**src/rtl/seq_comparator_pkg.sv**
```systemverilog
// Shared FSM state encoding and the slice-index width helper for seq_comparator.
package seq_comparator_pkg;

    typedef enum logic {
        IDLE = 1'b0,
        CMP  = 1'b1
    } state_t;

    // Index register needs at least one bit even when there is a single slice.
    function automatic int idx_width(input int n);
        return (n > 1) ? $clog2(n) : 1;
    endfunction

endpackage

```
**src/rtl/seq_comparator_chunk_compare.sv**
```systemverilog
// Combinational unsigned compare of one CHUNK-bit slice pair.
module chunk_compare #(
    parameter int CHUNK = 8
) (
    input  logic [CHUNK-1:0] a,
    input  logic [CHUNK-1:0] b,
    output logic             gt,
    output logic             eq
);

    assign gt = (a > b);
    assign eq = (a == b);

endmodule

```
**src/rtl/seq_comparator.sv**
```systemverilog
// Multi-cycle MSB-first magnitude comparator: one CHUNK slice per clock, early exit
// on the first differing slice, signed mode handled by biasing the sign bits.
module seq_comparator
    import seq_comparator_pkg::*;
#(
    parameter int WIDTH = 32,
    parameter int CHUNK = 8
) (
    input  logic             clk,
    input  logic             reset,
    input  logic             start,
    input  logic             signed_mode,
    input  logic [WIDTH-1:0] a,
    input  logic [WIDTH-1:0] b,
    output logic             busy,
    output logic             done,
    output logic             gt,
    output logic             eq,
    output logic             lt
);

    localparam int NCHUNK = WIDTH / CHUNK;
    localparam int IDXW   = idx_width(NCHUNK);
    localparam logic [IDXW-1:0]  LAST     = IDXW'(NCHUNK - 1);
    localparam logic [WIDTH-1:0] SIGN_BIT = WIDTH'(1) << (WIDTH - 1);

    state_t          state, state_nx;
    logic [IDXW-1:0] idx;
    // Ascending packed range puts slice 0 at the MSB end, so idx selects directly.
    logic [0:NCHUNK-1][CHUNK-1:0] a_q, b_q;
    logic            slice_gt, slice_eq, finish;

    chunk_compare #(.CHUNK(CHUNK)) u_cmp (
        .a  (a_q[idx]),
        .b  (b_q[idx]),
        .gt (slice_gt),
        .eq (slice_eq)
    );

    always_comb begin
        state_nx = state;
        finish   = 1'b0;
        case (state)
            IDLE: if (start) state_nx = CMP;
            CMP: begin
                if (!slice_eq || idx == LAST) begin
                    finish   = 1'b1;
                    state_nx = IDLE;
                end
            end
            default: state_nx = IDLE;
        endcase
    end

    always_ff @(posedge clk or posedge reset) begin
        if (reset) state <= IDLE;
        else       state <= state_nx;
    end

    always_ff @(posedge clk or posedge reset) begin
        if (reset) begin
            a_q  <= '0;
            b_q  <= '0;
            idx  <= '0;
            done <= 1'b0;
            gt   <= 1'b0;
            eq   <= 1'b0;
            lt   <= 1'b0;
        end else begin
            done <= finish;
            if (state == IDLE && start) begin
                // Flipping both sign bits maps two's-complement order onto unsigned order.
                a_q <= a ^ (signed_mode ? SIGN_BIT : '0);
                b_q <= b ^ (signed_mode ? SIGN_BIT : '0);
                idx <= '0;
            end else if (state == CMP && !finish) begin
                idx <= idx + 1'b1;
            end
            if (finish) begin
                gt <= slice_gt;
                eq <= slice_eq;
                lt <= !slice_gt && !slice_eq;
            end
        end
    end

    assign busy = (state == CMP);

endmodule

```
**config.mk**
```make
export PLATFORM = asap7
export DESIGN_NAME = seq_comparator
export DESIGN_NICKNAME = d
export VERILOG_FILES = /design/src/rtl/seq_comparator_pkg.sv /design/src/rtl/seq_comparator_chunk_compare.sv /design/src/rtl/seq_comparator.sv
export SDC_FILE = /design/constraint.sdc
export NUM_CORES = 1
export LEC_CHECK = 0
export BUFFER_PORTS_ARGS = -buffer_cell BUFx3_ASAP7_75t_R
export CAP_MARGIN = 10
export CORE_MARGIN = 1
export CORE_UTILIZATION = 57
export CORNER = TC
export CTS_CLUSTER_DIAMETER = 15
export CTS_CLUSTER_SIZE = 14
export DETAILED_ROUTE_END_ITERATION = 16
export PLACE_DENSITY = 0.82
export SLEW_MARGIN = 40
export SYNTH_ARGS = -nofsm -noshare
export SYNTH_HDL_FRONTEND = slang
export SYNTH_SLANG_ARGS = --single-unit
```
**constraint.sdc**
```tcl
# times in ps, capacitances in fF
create_clock -name clk -period 500 [get_ports clk]
set_input_delay 0 -clock clk [delete_from_list [all_inputs] [get_ports clk]]
set_output_delay 0 -clock clk [all_outputs]
set_load 2 [all_outputs]
```
Word level (Yosys, flattened, before mapping)
Index checks and enable logic that the tools add are counted.

storage, ports and cells
  word-level logic and storage cells = 45
  input bits = 68
  output and inout port bits = 5
  bits in registers = 71

cells by class
  bitwise logic cells = 4
  muxes and demuxes = 14
  $lt $le $gt $ge = 2
  add/sub/neg operators = 1
  equal/unequal tests = 2
  reduce and logical (&&, ||, !) cells = 8

operators by type and width
  cell                 number
  $xor 32x32->32       2
  $bmux 8 s2           2
  $mux 32              1
  $mux 8               4
  $eq 8x8->1           1
  $gt 8x8->1           1
  $mux 1               4
  $mux 2               2
  $ge 3x3->1 const B   1
  $logic_and 1x1->1    3
  $logic_not 1->1      3
  $not 2->3            1
  $add 2x1->2 const B  1
  $eq 2x2->1 const B   1
  $pmux 1 s2           1
  $reduce_bool 2->1    1
  $logic_or 1x1->1     1
  $not 1->1            1

Logic depth before layout (Yosys ltp)
Gate-level depths: netlist of run 1.

  depth in word-level cells = 13
  gate-level depth with buffers = 10
  mapped depth without buffers = 8

Modules after synthesis
From an unflattened synthesis of run 1, not the netlist that was laid out.

second synthesis, totals
  cells, all modules = 382
  area, all modules = 57.416 um^2

by module, submodules not included
  module          cells each  sequential area each (um^2)  instances  area an instance (um^2)
  seq_comparator  349         26.915                       1          54.267
  chunk_compare   33          0.000                        1          3.149

Worst setup path after synthesis of run 1
Ideal clock, no wire load.

  kind = register -> register
  start point = register idx[0]
  end point = register gt
  slack = 125.2 ps
  arrival time = 353.9 ps
  path buffers = 2
  data required time = 479.1 ps
  library setup time = 20.9 ps
  period minus slack after synthesis = 374.8 ps
  stages on the path, launching flop included = 11
  cell sequence = DFFASRHQNx1 BUFx6f INVx2 BUFx3 OAI21x1 AO21x1 AO222x2 OR4x1 NOR3x2 AO21x2 AO32x2

on the way
  cells in the longest elaborated chain, start to end = 9
  elaborated cells on any way between the ends = 14
  classes of those cells = 1 x order compare; 2 x eq/ne; 8 x mux; 1 x bitwise; 2 x reduce/logical

ends and longest elaborated chain
  element                                 RTL line                                    source
  start, declared                         seq_comparator.sv:28                        logic [IDXW-1:0] idx;
  start signal, assigned                  seq_comparator.sv:77                        idx <= idx + 1'b1;
  $not 2->3 (implied by the code)         seq_comparator.sv:34, seq_comparator.sv:35
  $bmux 8 s2 (on tied branches)           seq_comparator.sv:34, seq_comparator.sv:35
  $mux 8 (on tied branches) (2 in a row)  seq_comparator.sv:34, seq_comparator.sv:35
  $eq 8x8->1                              seq_comparator_chunk_compare.sv:12          assign eq = (a == b);
  $logic_not 1->1                         seq_comparator.sv:46                        if (!slice_eq || idx == LAST) begin
  $logic_or 1x1->1                        seq_comparator.sv:46
  $mux 1                                  seq_comparator.sv:46
  $mux 1                                  seq_comparator.sv:43                        case (state)
  end signal, assigned                    seq_comparator.sv:80                        gt <= slice_gt;
  end, declared                           seq_comparator.sv:17                        output logic gt,

Parallel ways exist; a longest one is shown, timed or not. The select of a mux whose other input is x is not followed.
A chain may end at the register's enable or synchronous reset.

Worst setup path after layout of run 1
Ends and elaborated chain as after synthesis.

==> key figures, run 1 <==
Clock network
  – Worst-Skew Late Latency: 67 ps
  – CTS clk-pin slew, worst paths: 38 ps
  – CTS tree: done
  – Bufs on Longest Clock Path: 2
  – Clk sink count: 71
  – H-tree levels: 3
  – CTS root buffer: BUFx2
  – Cts bufs inserted: 9

Setup path
  – Crit path kind: flip-flop to flip-flop
  – Worst r2r path cells: 9
  – CP Cell Sequence: BUFx3 > INVx2 > OAI21x1 > AO21x1 > AO222x2 > OR4x1 > NOR3x2 > AO21x2 > AO32x2
  – Reg-to-reg slack, setup: 78 ps
  – WP data arrival: 476 ps
  – FF-to-FF Start: idx[0]
  – CP startpoint: idx[0]
  – Critical path's largest stage delay: 68 ps
  – Worst Path Max Fanout: 25
  – Startpoint Class: flip-flop
  – RR Endpoint: gt
  – Critical path's slowest cell: DFFASRHQNx1
  – WP data required: 554 ps
  – CP endpoint kind: flip-flop

Finish
  – Layout area overhead: 55.5%
  – Diodes inserted: 0
  – Fraction of layout cells with a size suffix above 1: 61.6%
  – NumNets Final: 854
  – Fillers: 284
  – Fin area: 87.9 sq um
  – Multi-input gate area: 26.0 sq um
  – Storage cell area: 26.9 sq um
  – Fin util: 91.5%

Synthesis
  – Post-Syn Instances: 387
  – Unique cell type count in the Yosys netlist: 33
  – Synth cell count leaders: NAND2x1, DFFASRHQNx1, OA21x2
  – Mapped cell area: 56.5 sq um
  – Post-synth top area share: 47.6%
  – Synth Warn #: 1
  – Synthesized flop and latch total: 71
  – Syn avg cell area: 0.146 sq um
  – Asr flop ratio synth: 100%
  – Main flop type after synthesis: DFFASRHQNx1
  – Yosys top cell by area: DFFASRHQNx1
  – Most frequent cell after synthesis: NAND2x1
  – Area contributors post-synth: DFFASRHQNx1, NAND2x1, OA21x2
  – Sequential element share of the synthesized area: 47.6%

Global route
  – Vias in the first global route: 4328
  – Maximum number of pins on one net before global-route repair: 75
  – Total gr overflow: 0
  – First-pass GRT wire length: 1930 microns
  – Total GRT Usage: 10.5%

Placed design
  – Final GP Congestion: 0.593
  – Port bufs: 72
  – Post-Place Cell Area: 66.5 sq um
  – DP Wirelength: 739 microns

Die
  – IO Count: 73
  – Total Die Area: 143 sq um
  – Die height: 12.0 microns
  – Die W: 12.0 microns
  – Initial Util: 58.8%
  – Site Rows: 36
  – Core area: 96.1 sq um

Timing
  – Upper clock frequency limit: 2370 MHz
  – Final hold violation count: 0
  – Min Tclk post-route: 422 ps
  – Setup TNS: 0 ps
  – Max Slew Vio Count: 0
  – Setup-failing EPs final: 0
  – Final Skew: 7.66 ps
  – Worst-Margin Slew: 206 ps
  – Tcrit/Tclk final: 84.4%
  – RSZ-0062 raised after global routing: false
  – Slew Limit Headroom: 35.7%

Drt
  – Routed M3 length: 937 microns
  – Post-route DRC: 0
  – M2 Wirelength: 470 microns
  – M4 WL: 170 microns
  – Vias/cell: 6.37
  – DR vias: 5493
  – First drt pass iteration count: 4
  – DRT iter0 DRCs: 158
  – Final ANT Viol Nets: 0
  – DR WL/cell: 1.91 microns
  – Routed WL: 1650 microns

Power
  – VDD IR max: 0.00284 V
  – Leakage Power: 65.8 nW
  – Pwr dens: 5700 nW/um^2
  – Design Power: 0.000501 W

Outcome
  – Status: finished, final reports clean

Job
  – Maxcap violations: 0

Min path
  – Hold crit path type: input port to async pin
[state kept, by name, summed over array words and instances (netlist names)]
register  count
eq            1
busy          1
b_q          32
lt            1
done          1
gt            1
a_q          32
idx           2
[cell type report]
type / count / area share (%)
clock buffer: 12 / 1.38
clock inverter: 4 / 0.365
inverter: 34 / 1.73
multi-input combinational: 256 / 29.6
sequential: 71 / 30.6
tap: 72 / 2.39
tie: 71 / 3.53
timing repair buffer: 343 / 30.4
[worst max-delay path by stage]
| stage | endpoint | slack, ps | depth (start not counted) |
|---|---|---|---|
| final | gt | 78 | 9 |
| after global routing | gt | 72 | 9 |
| after CTS | gt | 96 | 9 |
| after detailed placement | gt | 99 | 9 |
| after global placement | gt | 105 | 9 |
| after floorplan | gt | 125 | 10 |
[layout by cell type (no fill, tap or decap), types with 4 or more instances in the layout]
| cell | synthesis | routed |
|---|---|---|
| AOI21x1 | 4 | 4 |
| BUFx3 | 4 | 77 |
| NOR2x1 | 9 | 9 |
| INVx1 | 33 | 32 |
| BUFx2 | 19 | 272 |
| NAND2x1 | 91 | 91 |
| DFFASRHQNx1 | 71 | 71 |
| AO21x1 | 9 | 9 |
| OA211x2 | 23 | 23 |
| OAI21x1 | 7 | 7 |
| TIEHIx1 | 1 | 71 |
| OA21x2 | 69 | 69 |
| AND2x2 | 5 | 5 |
| OR2x2 | 15 | 15 |
[repair_timing]
action	CTS	global route
setup buffers	0	0
hold buffers	120	143
resized for setup	0	0
endpoints found under the hold margin	99	99
[power breakdown]
part	switching [W]	internal [W]	leakage, nW
combinational	0.0000807	0.000113	50.8
sequential	0.0000234	0.000177	13.2
clock	0.0000635	0.0000432	1.76
[kinds of logic after synthesis]
kind of cell | share of synthesized area (%)
flops | 47.6
fa+ha+maj | 0.465
buf+inv | 6.25
compound gates | 24.7
simple gates | 19.7
other cells | 0.0774
xor+xnor | 1.14
[metal layers]
layer	vias up	GRT usage, %	part of all wire, %
M2	2867	23.0	29
M5	0	2.92	4.3
M6	0	0	0
M1	2005	-	-
M4	92	3.22	10
M3	529	22.3	57
M7	-	0	0
[per-stage QoR]
stage	setup WS, ps	hold WS, ps	cells
after floorplan	125	10.7	457
after detailed placement	99.2	25.9	582
final	78.0	1.07	863
after global placement	105	25.7	582
after CTS	96.0	-50.2	718
after global routing	72.0	0.769	863
[worst max-delay path: cells and delay by family, from the launching register on]
kind	cells	cell delay, ps
flip-flops	1	68
AND/OR/NAND/NOR	2	82
buffers and inverters	2	90
AO/OA/AOI/OAI	5	162
No activity file was read; power rests on OpenSTA's default activity.
==> run 2: changes to the inputs <==
Clock period 500 ps to 402 ps, I/O delays scaled along.
==> run 2 against run 1 <==
Net effect:
- combinational power grew 24%
- cell count up 0.12%
- cell area increased by 0.73%
- critical path type unchanged
- sequential share of layout area down 0.22 points
- the flow now finishes with violations (negative setup slack)
- worst hold slack improved by 1.8 ps
==> key figures, run 2 (same netlist as run 1, synthesis figures left out) <==
Outcome
  – Status: complete, but fails checks
  – Failing checks: negative setup slack

Setup path
  – Critical path's slowest cell: DFFASRHQNx1
  – WP data arrival: 448 ps
  – Crit path kind: flip-flop to flip-flop
  – Critical path's largest stage delay: 81 ps
  – CP Cell Sequence: INVx2 > OA211x2 > AO21x1 > AO222x2 > OR4x1 > NOR3x2 > BUFx6f > BUFx3 > NAND2x1 > OAI21x1
  – Worst Path Max Fanout: 16
  – CP endpoint kind: flip-flop
  – WP data required: 446 ps
  – Startpoint Class: flip-flop

Clock network
  – H-tree levels: 3
  – Clk sink count: 71
  – Cts bufs inserted: 9
  – Worst-Skew Late Latency: 67 ps
  – CTS root buffer: BUFx2
  – Bufs on Longest Clock Path: 2
  – CTS tree: done
  – CTS clk-pin slew, worst paths: 34 ps

Power
  – Leakage Power: 68.6 nW
  – Pwr dens: 7090 nW/um^2
  – VDD IR max: 0.00366 V

Finish
  – Most common cell after layout, fill and taps aside: BUFx2
  – Diodes inserted: 0
  – Biggest regs: a_q (32), b_q (32), idx (2)
  – Layout area overhead: 56.7%
  – Fin util: 92.2%
  – Fraction of layout cells with a size suffix above 1: 61.7%
  – Post-Layout Cell Count: 864
  – NumNets Final: 856
  – Commonest non-fill, non-tap cells in the layout: BUFx2, NAND2x1, BUFx3, DFFASRHQNx1, TIEHIx1

Drt
  – DRT iter0 DRCs: 165
  – Vias/cell: 6.43
  – DR vias: 5553
  – DR WL/cell: 1.93 microns
  – Routed WL: 1670 microns
  – Post-route DRC: 0
  – First drt pass iteration count: 4
  – Final ANT Viol Nets: 0

Timing
  – Max Slew Vio Count: 0
  – Min Tclk post-route: 404 ps
  – Final worst slack: -2.16 ps
  – Setup-failing EPs final: 2
  – Upper clock frequency limit: 2470 MHz
  – Final Skew: 7.76 ps
  – Slew Limit Headroom: 50.2%
  – Hold_ws: 2.82 ps
  – Tcrit/Tclk final: 101%
  – Final hold violation count: 0
  – Worst-Margin Slew: 159 ps

Job
  – Maxcap violations: 0

Placed design
  – Final GP Congestion: 0.575
  – Inst Count DP: 585
  – DP Wirelength: 779 microns
  – Port bufs: 72

Die
  – Initial Util: 58.8%
  – Die W: 12.0 microns
  – Die height: 12.0 microns
  – Core area: 96.1 sq um
  – Total Die Area: 143 sq um
  – Site Rows: 36
  – IO Count: 73

Global route
  – Vias in the first global route: 4463
  – First-pass GRT wire length: 1970 microns
  – Total gr overflow: 0
  – Maximum number of pins on one net before global-route repair: 68
  – Total GRT Usage: 10.8%

Min path
  – Hold crit path type: input port to flip-flop
-- run 2: changes by cell type in the layout (fill, tap and decap cells not counted), sizes merged --
cell / change
BUF: +4
INV: -3
-- run 2: final cells by class --
cell class              instances  area (sq um)
tie cells                      71          3.11
inverters                      34          1.56
clock buffers                  14          1.52
clock inverters                 1        0.0875
repair buffers                345          27.2
flip-flops and latches         71          26.9
fillers                       251          7.54
multi-input cells             256          26.0
well taps                      72          2.10
-- run 2: final timing paths --
check,startpoint,endpoint,slack (ps),depth (start not counted)
max,idx[1],busy,-2,10
min in group asynchronous,reset,a_q[11],18,7
max in group asynchronous,reset,b_q[28],262,9
max reg2reg,idx[1],busy,-2,10
min reg2reg,eq,eq,62,1
min,b[2],b_q[2],3,5
-- run 2: stage by stage --
stage               total power (W)  TNS [ps]  cell area, sq um  setup WS (ps)
floorplan                  0.000384         0              59.6           27.2
global placement           0.000415     -3.29              67.0          -3.29
detailed placement         0.000418     -15.3              67.0          -11.0
CTS                        0.000581         0              77.6           5.14
global route               0.000640     -20.5              88.5          -6.17
finish                     0.000628     -3.21              88.5          -2.16
-- run 2: per-layer routing --
layer	vias up	share of wire [%]	wire length, microns	global-route usage [%]
M4	91	12	199	3.28
M2	2899	28	473	22.2
M7	-	0	0	0
M3	553	55	925	23.7
M6	0	0	0	0
M5	2	4.1	68	3.48
M1	2008	-	-	-
-- run 2: timing repair --
| action | 4_1_cts | 5_1_grt |
|---|---|---|
| setup endpoints to repair | 2 | 1 |
| setup buffers | 0 | 9 |
| hold endpoints to repair | 108 | 92 |
| hold buffers | 123 | 128 |
| pin swaps | 0 | 3 |
| cloned | 0 | 2 |
| gates resized for setup | 1 | 5 |
-- run 2: report_power, final --
| part | switching [W] | internal, W | total, W |
|---|---|---|---|
| clock network | 0.0000736 | 0.0000654 | 0.000139 |
| logic | 0.0000995 | 0.000140 | 0.000239 |
| registers | 0.0000286 | 0.000221 | 0.000249 |
| total | 0.000202 | 0.000426 | 0.000628 |
-- run 2: critical path: cells and delay by family, from the launching register on --
family                 cells  cell delay (ps)
AOI/OAI and AO/OA          4              142
and+or+nand+nor            3               84
DFF                        1               81
buffers and inverters      3               75
==> run 3: changes to the inputs <==
Settings changed: CORE_ASPECT_RATIO set to 0.7, CORE_UTILIZATION 57 to 62, PLACE_DENSITY 0.82 to 0.88.
Clock period 402 ps to 470 ps, I/O delays scaled along.
==> run 3 against run 2 <==
Net effect:
- routed wire length is 4.4% higher
- non-clock buffer count is 66 lower
- total power is 14% lower
- clock skew is 1.5 ps lower
- cell area is 6.8% lower
- count of clock-buffer cells in the layout is 2 lower
- the flow now finishes without violations
- setup slack better by 49 ps
- flip-flop and latch count stayed put
- critical path depth is 1 lower
- global-route usage is 1.5 points higher
- die area is 6.3% lower
==> key figures, run 3 (same netlist as run 1, synthesis figures left out) <==
Clock network
  – Worst-Skew Late Latency: 66 ps
  – CTS tree: done
  – CTS clk-pin slew, worst paths: 27 ps
  – CTS root buffer: BUFx4
  – Clk sink count: 71
  – H-tree levels: 3
  – Post-CTS sizing: 0
  – Bufs on Longest Clock Path: 2
  – Cts bufs inserted: 9

Timing
  – Upper clock frequency limit: 2360 MHz
  – Final worst slack: 46.4 ps
  – Final Skew: 6.24 ps
  – Final hold violation count: 0
  – Hold_ws: 4.28 ps
  – Min Tclk post-route: 424 ps
  – Slew Limit Headroom: 31.4%
  – RSZ-0062 raised after global routing: false
  – Setup-failing EPs final: 0
  – Worst-Margin Slew: 219 ps
  – Setup TNS: 0 ps
  – Tcrit/Tclk final: 90.1%
  – Max Slew Vio Count: 0

Drt
  – Routed WL: 1740 microns
  – Post-route DRC: 0
  – Final ANT Viol Nets: 0
  – DRT iter0 DRCs: 169
  – DR vias: 5426
  – First drt pass iteration count: 4
  – Vias/cell: 6.91
  – DR WL/cell: 2.22 microns

Power
  – Internal power: 0.000357 W
  – Leakage Power: 60.9 nW
  – Combinational power share: 36.5%
  – VDD IR max: 0.00181 V
  – Psw: 0.000180 W
  – Net Sw Frac: 33.5%
  – Pwr dens: 6510 nW/um^2
  – Flop pwr share: 40.1%
  – Clock Power Share: 23.3%

Job
  – Maxcap violations: 0

Setup path
  – Worst Path Max Fanout: 38
  – CP Cell Sequence: BUFx6f > INVx2 > OAI21x1 > AO21x1 > AO222x2 > OR4x1 > NOR3x2 > AO21x2 > AO32x2
  – WP data arrival: 471 ps
  – Critical path's largest stage delay: 70 ps
  – Startpoint Class: flip-flop
  – CP bufs+invs: 2
  – Critical path's slowest cell: DFFASRHQNx1
  – CP endpoint kind: flip-flop
  – Crit path kind: flip-flop to flip-flop
  – WP data required: 517 ps
  – Crit path max-delay family: compound AO/OA/AOI/OAI gates

Global route
  – First-pass GRT wire length: 2080 microns
  – Vias in the first global route: 4475
  – Total gr overflow: 0
  – Total GRT Usage: 12.2%
  – Maximum number of pins on one net before global-route repair: 74

Die
  – Total Die Area: 134 sq um
  – Core area: 88.8 sq um
  – Site Rows: 29
  – Die W: 13.4 microns
  – Die height: 9.99 microns
  – Initial Util: 63.6%
  – IO Count: 73

Finish
  – Fraction of layout cells with a size suffix above 1: 58.2%
  – Diodes inserted: 0
  – NumNets Final: 790
  – Biggest regs: a_q (32), b_q (32), idx (2)
  – Commonest non-fill, non-tap cells in the layout: BUFx2, NAND2x1, BUFx3, DFFASRHQNx1, TIEHIx1
  – Layout area overhead: 46.1%
  – Most common cell after layout, fill and taps aside: BUFx2

Placed design
  – DP Wirelength: 792 microns
  – Final GP Congestion: 0.565
  – DP Worst Slack: 71.1 ps
  – Port bufs: 72

Min path
  – Hold crit path type: input port to flip-flop

Outcome
  – Status: finished, final reports clean
-- run 3: path summary, 6_finish.rpt --
| check | startpoint | to | slack [ps] | depth (start not counted) |
|---|---|---|---|---|
| min in group asynchronous | reset | b_q[29] | 14 | 5 |
| worst min-delay path | a[1] | a_q[1] | 4 | 5 |
| worst min register to register | lt | lt | 60 | 1 |
| max in group asynchronous | reset | a_q[27] | 332 | 6 |
| worst max-delay path | idx[0] | gt | 46 | 9 |
| worst max register to register | idx[0] | gt | 46 | 9 |
-- run 3: tightest hold or removal path, stage by stage --
cell and delay (ps):
BUFx2 15, BUFx3 16, BUFx2 17, OA21x2 22, BUFx2 17
-- run 3: power groups by stage --
stage / Sequential [W] / Combinational [W] / Clock [W]
final: 0.000216 / 0.000196 / 0.000125
after global routing: 0.000216 / 0.000201 / 0.000129
after CTS: 0.000213 / 0.000167 / 0.000122
after detailed placement: 0.000218 / 0.000140 / 0
after global placement: 0.000217 / 0.000138 / 0
after floorplan: 0.000213 / 0.000115 / 0
-- run 3: cell type report --
class,instances,area (sq um)
tap,58,1.69
tie,71,3.11
fill,218,6.25
clock inverter,4,0.335
sequential,71,26.9
clock buffer,12,1.37
timing repair buffer,279,21.6
multi-input combinational,256,26.0
inverter,34,1.52
-- run 3: metal layers --
layer	up-vias	routed length [microns]	GRT usage, %
M1	1877	-	-
M2	2818	482	25.9
M3	654	932	26.0
M4	77	262	4.60
M5	0	63	3.27
M6	0	0	0
M7	-	0	0
-- run 3: what timing repair did --
| action | CTS | global route |
|---|---|---|
| setup buffers | 0 | 0 |
| hold endpoints to repair | 99 | 59 |
| hold buffers | 120 | 81 |
-- run 3: metrics by stage --
stage               total power [W]  cell area, sq um  std cells  util [%]
global placement           0.000355              66.2        568      74.5
global route               0.000546              82.5        785      93.0
detailed placement         0.000357              66.2        568      74.5
floorplan                  0.000329              59.6        457         -
CTS                        0.000502              76.6        704      86.3
finish                     0.000537              82.5        785      93.0
